==> config.mk <==
export PLATFORM = asap7
export DESIGN_NAME = fir_stream_ctrl
export DESIGN_NICKNAME = d
export VERILOG_FILES = /design/src/rtl/fir_stream_ctrl.sv
export SDC_FILE = /design/constraint.sdc
export NUM_CORES = 1
export LEC_CHECK = 0
export BUFFER_PORTS_ARGS = -buffer_cell BUFx2_ASAP7_75t_R
export CAP_MARGIN = 20
export CORE_MARGIN = 0.75
export CORE_UTILIZATION = 54
export CORNER = TC
export DETAILED_ROUTE_END_ITERATION = 10
export PLACE_DENSITY_LB_ADDON = 0.08
export SKIP_LAST_GASP = 1
export SYNTH_ARGS = -nofsm -noshare
export SYNTH_HDL_FRONTEND = slang
export SYNTH_SLANG_ARGS = --single-unit
==> constraint.sdc <==
# times in ps, capacitances in fF
create_clock -name clk -period 360 [get_ports clk]
set_clock_uncertainty 5 [all_clocks]
set_input_delay 72 -clock clk [delete_from_list [all_inputs] [get_ports clk]]
set_output_delay 72 -clock clk [all_outputs]
set_load 5 [all_outputs]
==> src/rtl/fir_stream_ctrl.sv <==
// Sequencer and coefficient bank for a 27-tap FIR: loads taps while idle, steps the FIR
// from a valid/ready sample stream, drains the tail with zeros and presents results as a stream.
module fir_stream_ctrl #(
    parameter int NTAPS     = 27,
    parameter int CW        = 9,
    parameter int DW        = 4,
    parameter int OW        = 16,
    parameter bit SKIP_FILL = 1
) (
    input  logic                  clk,
    input  logic                  rst_n,
    input  logic                  cfg_we,
    input  logic [4:0]            cfg_addr,
    input  logic [CW-1:0]         cfg_data,
    output logic                  cfg_err,
    input  logic                  start,
    input  logic                  flush,
    input  logic                  s_valid,
    input  logic [DW-1:0]         s_data,
    output logic                  s_ready,
    output logic [DW-1:0]         fir_i_mag,
    output logic                  fir_en_n,
    output logic                  fir_clr,
    output logic [NTAPS*CW-1:0]   coef,
    input  logic [OW-1:0]         fir_out,
    output logic                  m_valid,
    output logic [OW-1:0]         m_data,
    input  logic                  m_ready,
    output logic                  busy,
    output logic                  done
);

    localparam int                CNTW = $clog2(NTAPS);
    localparam logic [CNTW-1:0]   LAST = CNTW'(NTAPS - 1);
    localparam logic [CNTW-1:0]   ONE  = CNTW'(1);

    typedef enum logic [1:0] {IDLE, CLEAR, RUN, DRAIN} state_t;

    state_t                   state, state_nx;
    logic [NTAPS-1:0][CW-1:0] coef_q;
    logic [CNTW-1:0]          fill_cnt, drain_cnt;
    logic                     step, emit, addr_ok, wr_ok;

    assign addr_ok  = 32'(cfg_addr) < NTAPS;
    assign wr_ok    = cfg_we & (state == IDLE) & addr_ok;
    assign fir_en_n = ~step;
    assign fir_clr  = (state == CLEAR);
    assign busy     = (state != IDLE);
    assign m_data   = fir_out;
    assign coef     = coef_q;

    // The output slot is free when empty or being emptied this cycle; every FIR step
    // produces a new result, so a step is only allowed into a free slot.
    always_comb begin
        state_nx  = state;
        step      = 1'b0;
        emit      = 1'b0;
        s_ready   = 1'b0;
        fir_i_mag = '0;
        case (state)
            IDLE:  if (start) state_nx = CLEAR;
            CLEAR: state_nx = RUN;
            RUN: begin
                s_ready   = ~m_valid | m_ready;
                step      = s_valid & s_ready;
                fir_i_mag = s_data;
                emit      = step & (!SKIP_FILL || fill_cnt >= LAST);
                if (flush) state_nx = DRAIN;
            end
            DRAIN: begin
                step = ~m_valid | m_ready;
                emit = step;
                if (step && drain_cnt == ONE) state_nx = IDLE;
            end
            default: state_nx = IDLE;
        endcase
    end

    always_ff @(posedge clk) begin
        if (!rst_n) begin
            state     <= IDLE;
            coef_q    <= '0;
            fill_cnt  <= '0;
            drain_cnt <= '0;
            m_valid   <= 1'b0;
            cfg_err   <= 1'b0;
            done      <= 1'b0;
        end else begin
            state   <= state_nx;
            cfg_err <= cfg_we & ~wr_ok;
            done    <= (state == DRAIN) & step & (drain_cnt == ONE);
            if (wr_ok) coef_q[cfg_addr] <= cfg_data;

            if (state == CLEAR) begin
                fill_cnt <= '0;
                m_valid  <= 1'b0;
            end else if (emit) begin
                m_valid <= 1'b1;
            end else if (m_ready) begin
                m_valid <= 1'b0;
            end

            if (state == RUN && step && fill_cnt < LAST) fill_cnt <= fill_cnt + ONE;

            // Tail is always NTAPS-1 zero steps, however short the run was.
            if (state == RUN && flush)        drain_cnt <= LAST;
            else if (state == DRAIN && step)  drain_cnt <= drain_cnt - ONE;
        end
    end

endmodule

== Word level (Yosys, flattened, before mapping) ==
Index checks and enable logic that the tools add are counted.

* Bits in registers: 258
* Output and inout port bits: 270
* Logic and storage cells: 91

* Add/subtract/negate cells: 2
* Magnitude comparators: 5
* Equal/unequal tests: 7
* Mux-type cells: 17
* Bitwise operators: 12
* Reduce and logical (&&, ||, !) cells: 14

{| class="wikitable"
|+ Operators by type and width
! operator !! count
|-
| $bwmux W243 || 1
|-
| $demux W9 S5 || 1
|-
| $mux W5 || 4
|-
| $lt A5 B5 Y1 const B || 2
|-
| $mux W9 || 1
|-
| $pmux W2 S4 || 1
|-
| $reduce_bool A2 Y1 || 4
|-
| $and A1 B1 Y1 || 7
|-
| $logic_and A1 B1 Y1 || 6
|-
| $lt A5 B6 Y1 const B || 1
|-
| $mux W2 || 3
|-
| $ne A2 B2 Y1 const B || 3
|-
| $add A5 B1 Y5 const B || 1
|-
| $eq A5 B1 Y1 const B || 1
|-
| $ge A5 B1 Y1 const B || 1
|-
| $ge A5 B5 Y1 const B || 1
|-
| $sub A5 B1 Y5 const B || 1
|-
| $eq A2 B2 Y1 const B || 2
|-
| $mux W4 || 1
|-
| $not A1 Y1 || 4
|-
| $pmux W1 S2 || 2
|-
| $reduce_or A2 Y1 || 2
|-
| $mux W1 || 3
|-
| $reduce_and A3 Y1 || 1
|-
| other kinds (3) || 3
|}

== Longest topological paths before layout ==
Gate-level depths: netlist of run 1.

* Depth after elaboration: 7
* Mapped depth: 8
* Gate-level depth less buffers: 4

== Least setup slack after synthesis of run 1 ==
Ideal clock, no wire load.

* Path kind: in2reg
* From: input cfg_addr[0]
* To: register coef_q, in the netlist coef[7]
* Data arrival time: 261.4 ps
* Path slack: 73.5 ps
* Stages on the path: 8
* Path through: BUFx6f OR2x6 BUFx6f OR4x1 BUFx6f BUFx6f NAND2x1 OA211x2

* Word-level cells in the longest chain between the ends: 5
* Elaborated cells between the ends (all ways): 8
* Those cells by class: 3 x order compare; 3 x mux; 1 x bitwise; 1 x reduce/logical

{| class="wikitable"
|+ Ends and longest elaborated chain
! what !! RTL line !! text
|-
| start, declared || 13 || <nowiki>input logic [4:0] cfg_addr,</nowiki>
|-
| $lt A5 B6 Y1 (implied by the code) or $ge A5 B1 Y1 (tied branches) || 92 || <nowiki>if (wr_ok) coef_q[cfg_addr] <= cfg_data;</nowiki>
|-
| $logic_and A1 B1 Y1 (implied by the code) || 92 ||
|-
| $mux W9 (implied by the code) || 92 ||
|-
| $demux W9 S5 || 92 ||
|-
| $bwmux W243 || 92 ||
|-
| end signal, assigned by index || 92 ||
|-
| end, declared || 40 || <nowiki>logic [NTAPS-1:0][CW-1:0] coef_q;</nowiki>
|}

Parallel ways exist; a longest one is shown, timed or not.
A chain may end at the register's enable or synchronous reset.

== Worst setup path after layout of run 1 ==
* From: register state[1]
* To: output fir_en_n

* Word-level cells in the longest chain between the ends: 3
* Elaborated cells between the ends (all ways): 4
* Those cells by class: 2 x eq/ne; 1 x mux; 1 x bitwise

{| class="wikitable"
|+ Ends and longest elaborated chain
! what !! RTL line !! text
|-
| start, declared || 39 || <nowiki>state_t state, state_nx;</nowiki>
|-
| start signal, assigned || 89 || <nowiki>state <= state_nx;</nowiki>
|-
| $eq A2 B2 Y1 || 60 || <nowiki>case (state)</nowiki>
|-
| $pmux W1 S2 * || 60 ||
|-
| $not A1 Y1 * || 46 || <nowiki>assign fir_en_n = ~step;</nowiki>
|-
| end, declared || 22 || <nowiki>output logic fir_en_n,</nowiki>
|}

Mark *: on every way between the ends. The rest lies on a longest branch, timed or not.

==> flow_metrics.tcl, run 1 <==
set metrics [dict create \
    clk_pin_slew_worst_paths_ps 16 \
    setup_viol 0 \
    synthAdderAreaFrac_pct 0 \
    period_share_pct 96.8 \
    cts_buffers 30 \
    grt-busiest-layer "M2" \
    cp.arrival_ps 272 \
    yosysTopAreaCellShare_pct 46.9 \
    yosysWarnings 1 \
    clock.fmax_mhz 2870 \
    synth.distinct_cells 32 \
    vias 11800 \
    clock_sinks 258 \
    r2r_slack_ps 46 \
    path_max_fanout 4 \
    grt-ovfl-total 0 \
    yosysSeqAreaShare_pct 46.9 \
    hold_viol 0 \
    grtUsagem4_pct 3.64 \
    synth_comb_area_leader "compound AO/OA/AOI/OAI gates" \
    use_m2_pct 29.6 \
    syn_area_um2 160 \
    setup-tns-final_ps 0 \
    dieArea_um2 351 \
    globalRoutem3Util_pct 23.6 \
    place.gp.congestion 0.551 \
    crit_family "buffers and inverters" \
    drive_above_1_share_pct 45.3 \
    vdd_drop_max_mv 4.18 \
    cpMaxStageDelayCell "DFFHQNx1" \
    ios 311 \
    placed_area_um2 176 \
    status "finished, final reports clean" \
    fp.dieH_um 18.7 \
    maxCapViolCount 0 \
    layout_common_cells "280 x BUFx2, 259 x INVx1, 257 x DFFHQNx1" \
    fin_cells 1617 \
    grt_pass1_vias 10600 \
    final_area_um2 186 \
    dp.cells 1550 \
    coreArea_um2 292 \
    grt_usage_pct 12.3 \
    drt-initial-drc-count 315 \
    final_common_cell "BUFx2" \
    ant_nets 0 \
    crit_chain "BUFx6f > INVx2 > AND4x2 > NOR2x1 > BUFx3" \
    syn_inst 1247 \
    grt_max_degree 99 \
    hold_path.class "in -> reg" \
    holdWs_ps 5.15 \
    post-route-min-period_ps 349 \
    antenna_cells 0 \
    area_growth_pct 15.8 \
    clk_path_buf_depth 3 \
    via_per_inst 7.29 \
    clockRootBuffer "BUFx4" \
    cp-end-kind "primary output" \
    wirelength_um 3690 \
    synth-compound-area-share_pct 20.3 \
    path_class "reg -> out" \
    dp_hpwl_um 2350 \
    worstSetupStartpointType "register" \
    synth_nets 1288 \
    portBuffers 278 \
    synth.largest_area_cell "DFFHQNx1" \
    required_ps 283 \
    yosys.area_share.xor_xnor_pct 0.400 \
    post-route-drc-count 0 \
    slew_headroom_pct 44.7 \
    synth.avg_cell_area_um2 0.129 \
    first_pass_iters 6 \
    ys_seq_elements 258 \
    synthTopCellsByArea "DFFHQNx1 47%, OA211x2 18%, NAND2x1 8.9%, INVx1 7.1%, BUFx2 4.1%" \
    clk_latency_ps 101 \
    grt_pass1_wl_um 5560 \
    cts_tree "built" \
    final_nets 1509 \
    p_leak_nw 195 \
    start_util_pct 54.9 \
    synth_ff_type "DFFHQNx1" \
    route.detailed.wl_per_inst_um 2.28 \
    drv_slew 0 \
    async_flop_share_pct 0 \
    h-tree-depth 1 \
    row_count 63 \
    synthSimpleGateAreaFrac_pct 18.2 \
    power_density_nw_per_um2 9580 \
    worstMarginPinSlew_ps 177 \
    total_power_mw 1.78 \
    fp.dieW_um 18.7 \
    slowest_delay_ps 57 \
    crit_buf_inv 3 \
]
-- final timing paths --
check	from	end	depth (start not counted)
setup / recovery	state[1]$_SDFFE_PN0P_	fir_en_n	5
hold / removal	m_ready	m_valid$_SDFFE_PP0P_	3
setup reg to reg	state[1]$_SDFFE_PN0P_	coef[198]$_SDFFE_PN0P_	6
hold reg to reg	coef[159]$_SDFFE_PN0P_	coef[159]$_SDFFE_PN0P_	2
-- cells in the mapped netlist, types with 5 or more instances --
cell,count
OR3x1,34
BUFx3,15
AND3x1,13
NAND2x1,163
OA211x2,247
AND2x2,5
AO21x1,22
BUFx2,90
NOR2x1,9
DFFHQNx1,258
INVx1,261
AND4x1,6
OR2x2,30
OR4x1,24
BUFx6f,23
OA21x2,5
OR5x1,16
-- what timing repair did --
item / CTS / global route
gates resized for setup: 3 / 9
setup buffers: 6 / 4
endpoints found under the setup margin: 7 / 7
cloned: 0 / 0
pin swaps: 1 / 3
hold buffers: 1 / 1
hold endpoints to repair: 1 / 1
-- cell type report --
| cell class | instances | area (um^2) |
|---|---|---|
| inverters | 262 | 11.5 |
| repair buffers | 317 | 24.1 |
| multi-input cells | 599 | 62.4 |
| well taps | 126 | 3.67 |
| fillers | 1644 | 106 |
| clock buffers | 55 | 8.72 |
| flip-flops and latches | 258 | 75.2 |
-- power by group --
group	switching, mW	internal (mW)
combinational	0.0948	0.0501
clock	0.302	0.454
sequential	0.00797	0.870
-- state kept, by name, summed over array words and instances, names as in the netlist --
register   count
fill_cnt       5
done           1
cfg_err        1
drain_cnt      5
coef         243
m_valid        1
state          2
-- routing by layer --
layer	wire [um]	share of wire [%]
M3	1680	46
M6	0	0
M7	0	0
M2	1390	38
M5	189	5.1
M4	420	11
-- tightest hold or removal path, stage by stage --
cell    delay, ps
BUFx2          14
NOR2x1         12
AO32x1         26
-- stage by stage --
stage	setup slack (ps)	util, %
after floorplan	73.5	-
after global placement	37.1	60.1
after detailed placement	33.9	60.1
after CTS	-2.93	63.3
after global routing	-0.102	63.6
final	11.4	63.6
-- kinds of logic after synthesis --
logic type / count (synthesis)
AOI/OAI and AO/OA: 284
xor gates and xnor gates: 4
buffers and inverters: 390
DFF: 258
and+or+nand+nor: 311
Power figures use the tool's default switching activity.
==> run 2: changes to the inputs <==
Clock period 360 ps to 330 ps, I/O delays scaled along.
==> run 2 against run 1 <==
The run now ends with negative setup slack unresolved. Non-clock buffer count up 9. Wire length up 0.54%. Critical endpoint unchanged. Cell count up 0.62%. Register-to-register slack worse by 24 ps.
==> flow_metrics.tcl, run 2 (synthesis gave the netlist of run 1 again) <==
set metrics [dict create \
    r2r_slack_ps 23 \
    area_growth_pct 15.9 \
    clk_pin_slew_worst_paths_ps 16 \
    dp_hpwl_um 2360 \
    reg2reg_from "state[1]$_SDFFE_PN0P_" \
    wl_m2_um 1390 \
    cp.arrival_ps 267 \
    via_per_inst 7.26 \
    drt-initial-drc-count 359 \
    grt_max_degree 92 \
    clockRootBuffer "BUFx4" \
    holdPathStages 3 \
    r2r-end "coef[199]$_SDFFE_PN0P_" \
    fp.dieH_um 18.7 \
    grt-busiest-layer "M2" \
    dp_slack_ps 21.3 \
    min_to "drain_cnt[3]$_SDFFE_PN0P_" \
    post-route-min-period_ps 338 \
    clk_latency_ps 102 \
    wirelength_um 3710 \
    reg2regPathDepth 7 \
    route.detailed.wl_per_inst_um 2.28 \
    final_area_um2 186 \
    worst_slack_ps -8.38 \
    ios 311 \
    worstMarginPinSlew_ps 162 \
    path_class "reg -> out" \
    final_nets 1518 \
    wl_m3_um 1700 \
    holdWs_ps 8.07 \
    largest_reg_flops 243 \
    rsz0062_at_grt "true" \
    antenna_cells 0 \
    cpMaxStageDelayCell "DFFHQNx1" \
    portBuffers 278 \
    status "complete, but fails checks" \
    grtUsagem4_pct 3.75 \
    violations "negative setup slack" \
    final_common_cell "BUFx2" \
    hold_start "flush" \
    slowest_delay_ps 57 \
    clock_sinks 258 \
    drive_above_1_share_pct 45.7 \
    hold_viol 0 \
    total_power_mw 1.86 \
    setup_viol 6 \
    grt_pass1_wl_um 5570 \
    clock.fmax_mhz 2960 \
    use_m2_pct 29.9 \
    wl_m4_um 437 \
    layout_common_cells "287 x BUFx2, 259 x INVx1, 257 x DFFHQNx1" \
    fp.dieW_um 18.7 \
    period_share_pct 103 \
    grt-ovfl-total 0 \
    clk_path_buf_depth 3 \
    start_util_pct 54.9 \
    vias 11800 \
    cts_tree "built" \
    slew_headroom_pct 49.3 \
    grt_usage_pct 12.4 \
    required_ps 259 \
    p_leak_nw 195 \
    globalRoutem3Util_pct 23.7 \
    crit_chain "BUFx6f > INVx3 > AND4x2 > NOR2x1 > BUFx3" \
    coreArea_um2 292 \
    path_max_fanout 4 \
    vdd_drop_max_mv 4.05 \
    maxCapViolCount 0 \
    hold_path.class "in -> reg" \
    grt_pass1_vias 10500 \
    cp-end-kind "primary output" \
    worstSetupStartpointType "register" \
    power_density_nw_per_um2 10000 \
    first_pass_iters 4 \
    dieArea_um2 351 \
    h-tree-depth 1 \
    post-route-drc-count 0 \
    drv_slew 0 \
    place.gp.congestion 0.553 \
    row_count 63 \
    cts_buffers 30 \
    placed_area_um2 176 \
    ant_nets 0 \
]
## run 2: changes by cell type in the layout (fill, tap and decap cells not counted), sizes merged
cell and delta:
BUF +10
## run 2: layout make-up
| cell class | instances | area, um^2 |
|---|---|---|
| fillers | 1645 | 106 |
| flip-flops and latches | 258 | 75.2 |
| multi-input cells | 599 | 62.5 |
| repair buffers | 326 | 25.0 |
| inverters | 262 | 11.5 |
| clock buffers | 56 | 7.73 |
| well taps | 126 | 3.67 |
## run 2: routing by layer
| metal | up-vias | share of wire (%) |
|---|---|---|
| M7 | - | 0 |
| M1 | 4544 | - |
| M3 | 852 | 46 |
| M6 | 0 | 0 |
| M5 | 6 | 4.7 |
| M2 | 6196 | 38 |
| M4 | 220 | 12 |
## run 2: critical path: cells and delay by family (launching register included)
family | cells | cell delay, ps
buf+inv | 3 | 58
flops | 1 | 57
simple gates | 2 | 48
## run 2: repair_timing
| item | 4_1_cts | 5_1_grt |
|---|---|---|
| pin swaps | 3 | 0 |
| resized for setup | 21 | 2 |
| setup endpoints to repair | 8 | 7 |
| hold buffers | 4 | 1 |
| setup buffers | 10 | 1 |
| hold endpoints to repair | 2 | 1 |
## run 2: power breakdown
part / leakage (nW) / internal [mW] / switching (mW)
registers: 56.6 / 0.949 / 0.00865
clock network: 9.91 / 0.419 / 0.322
logic: 129 / 0.0592 / 0.105
## run 2: how the worst max path moves through the flow
| stage | slack [ps] | startpoint | end | cells after the start |
|---|---|---|---|---|
| final | -8 | state[1]$_SDFFE_PN0P_ | fir_en_n | 5 |
| after global routing | -20 | state[1]$_SDFFE_PN0P_ | fir_en_n | 5 |
| after CTS | -10 | state[1]$_SDFFE_PN0P_ | fir_en_n | 5 |
| after detailed placement | 21 | cfg_addr[4] | coef[184]$_SDFFE_PN0P_ | 6 |
| after global placement | 27 | cfg_addr[4] | coef[184]$_SDFFE_PN0P_ | 6 |
| after floorplan | 49 | state[1]$_SDFFE_PN0P_ | coef[169]$_SDFFE_PN0P_ | 7 |
## run 2: per-stage QoR
stage | std cells | TNS, ps | util [%]
floorplan | 1247 | 0 | -
global placement | 1555 | 0 | 60.3
detailed placement | 1555 | 0 | 60.3
CTS | 1625 | -46.6 | 63.5
global route | 1627 | -114 | 63.6
finish | 1627 | -38.2 | 63.6
==> run 3: changes to the inputs <==
Settings changed: CORE_UTILIZATION 54 to 35.
==> run 3 against run 2 <==
The run now ends clean. Design area down 0.42%. Power down 1.1%. Register-to-register slack better by 5 ps. Cell count unchanged. Flip-flop and latch count unchanged. Global-route usage down 2.9 points. Die area up 50%. Worst setup slack better by 17 ps. Clock power down 3%. Via count down 0.83%. Critical path depth unchanged.
==> flow_metrics.tcl, run 3 (synthesis gave the netlist of run 1 again) <==
set metrics [dict create \
    final_common_cell "BUFx2" \
    total_power_mw 1.84 \
    place.gp.congestion 0.540 \
    route.detailed.wl_per_inst_um 2.65 \
    final_nets 1502 \
    row_count 79 \
    grt_usage_pct 9.54 \
    antenna_cells 0 \
    first_pass_iters 4 \
    clock.fmax_mhz 3120 \
    cpMaxStageDelayCell "DFFHQNx1" \
    clockRootBuffer "BUFx8" \
    status "finished, final reports clean" \
    worstSetupStartpointType "register" \
    grt-ovfl-total 0 \
    path_max_fanout 4 \
    ant_nets 0 \
    dieArea_um2 524 \
    worstMarginPinSlew_ps 150 \
    area_growth_pct 15.4 \
    p_leak_nw 194 \
    clk_path_buf_depth 3 \
    h-tree-depth 1 \
    grt_pass1_wl_um 6310 \
    drt-initial-drc-count 260 \
    cp.arrival_ps 250 \
    post-route-drc-count 0 \
    cts_buffers 16 \
    layout_common_cells "273 x BUFx2, 259 x INVx1, 257 x DFFHQNx1" \
    fp.dieW_um 22.9 \
    grt_pass1_vias 10300 \
    p_seq_share_pct 51.9 \
    path_class "reg -> out" \
    crit_family "buffers and inverters" \
    sw_frac_of_total_pct 24.1 \
    wirelength_um 4310 \
    switchingPower_mw 0.444 \
    coreArea_um2 456 \
    cts_tree "built" \
    largest_reg_flops 243 \
    clock_sinks 258 \
    post-route-min-period_ps 321 \
    power_density_nw_per_um2 9970 \
    cp-end-kind "primary output" \
    p_int_mw 1.40 \
    hold_viol 0 \
    crit_chain "BUFx6f > INVx3 > AND4x2 > NOR2x1 > BUFx3" \
    ios 311 \
    vdd_drop_max_mv 5.23 \
    crit_buf_inv 3 \
    portBuffers 278 \
    slew_headroom_pct 53.1 \
    setup-tns-final_ps 0 \
    wl_m3_um 1940 \
    start_util_pct 35.1 \
    slowest_delay_ps 57 \
    wl_m2_um 1900 \
    required_ps 259 \
    comb_power_share_pct 8.9 \
    via_per_inst 7.20 \
    clk_latency_ps 85 \
    hold_path.class "in -> reg" \
    setup_viol 0 \
    drive_above_1_share_pct 44.5 \
    rsz0062_at_grt "true" \
    dp_hpwl_um 2790 \
    fp.dieH_um 22.9 \
    maxCapViolCount 0 \
    wl_m4_um 343 \
    period_share_pct 97.3 \
    clk_pin_slew_worst_paths_ps 16 \
    vias 11700 \
    grt_max_degree 74 \
    clockPowerShare_pct 39.2 \
    drv_slew 0 \
]
==> run 3: cell types whose count changed in the layout (fill, tap and decap cells not counted) <==
cell | before | now
INVx3 | 1 | 2
BUFx2 | 287 | 273
BUFx16f | 0 | 14
BUFx4 | 4 | 1
BUFx24 | 0 | 1
BUFx3 | 42 | 46
AND2x4 | 2 | 0
AND2x2 | 3 | 5
BUFx6f | 7 | 4
BUFx4f | 12 | 5
BUFx8 | 28 | 3
==> run 3: worst paths after layout <==
check / start / end / slack [ps] / depth (start not counted)
max: state[1]$_SDFFE_PN0P_ / fir_en_n / 9 / 5
min reg2reg: coef[180]$_SDFFE_PN0P_ / coef[180]$_SDFFE_PN0P_ / 71 / 2
max reg2reg: state[0]$_SDFFE_PN0P_ / coef[184]$_SDFFE_PN0P_ / 28 / 6
min: start / state[0]$_SDFFE_PN0P_ / 17 / 3
==> run 3: metal layers <==
| layer | global-route usage (%) | up-vias | share of wire [%] |
|---|---|---|---|
| M7 | 0 | - | 0 |
| M6 | 0.0590 | 0 | 0.023 |
| M5 | 1.94 | 12 | 3.0 |
| M4 | 3.02 | 176 | 8.0 |
| M3 | 17.9 | 627 | 45 |
| M2 | 23.8 | 6409 | 44 |
| M1 | - | 4496 | - |
==> run 3: what timing repair did <==
item / CTS / global route
hold buffers: 1 / 0
gates resized for setup: 13 / 4
pin swaps: 2 / 0
endpoints found under the hold margin: 1 / 0
setup buffers: 9 / 1
endpoints found under the setup margin: 8 / 7
==> run 3: cell type report <==
class / count / area [um^2]
multi-input cells: 599 / 62.4
repair buffers: 324 / 24.8
flip-flops and latches: 258 / 75.2
fillers: 2341 / 271
clock buffers: 25 / 6.27
inverters: 262 / 11.5
clock inverters: 1 / 0.0729
well taps: 158 / 4.61
==> run 3: worst reg2reg max path: stages, from the launching register on <==
cell      delay [ps]
DFFHQNx2          59
BUFx3             29
NAND3x2           26
OR4x1             46
BUFx3             35
NOR2x1            50
OA211x2           39
==> run 3: stage by stage <==
stage	utilization [%]	cells	hold slack (ps)	area [um^2]	worst slack [ps]
3_3_place_gp	38.9	1590	70.7	177	21.2
4_1_cts	40.5	1626	13.3	185	0.895
3_5_place_dp	38.9	1590	70.9	177	20.1
2_1_floorplan	-	1247	67.9	160	48.8
5_1_grt	40.5	1627	10.9	185	-3.32
6_report	40.5	1627	16.8	185	9.01
==> run 3: power by group through the flow <==
stage / Sequential, mW / Combinational [mW] / Clock (mW)
after detailed placement: 0.990 / 0.157 / 0
final: 0.957 / 0.164 / 0.723
after global placement: 0.990 / 0.157 / 0
after global routing: 0.954 / 0.172 / 0.761
after CTS: 0.958 / 0.165 / 0.735
after floorplan: 0.987 / 0.135 / 0
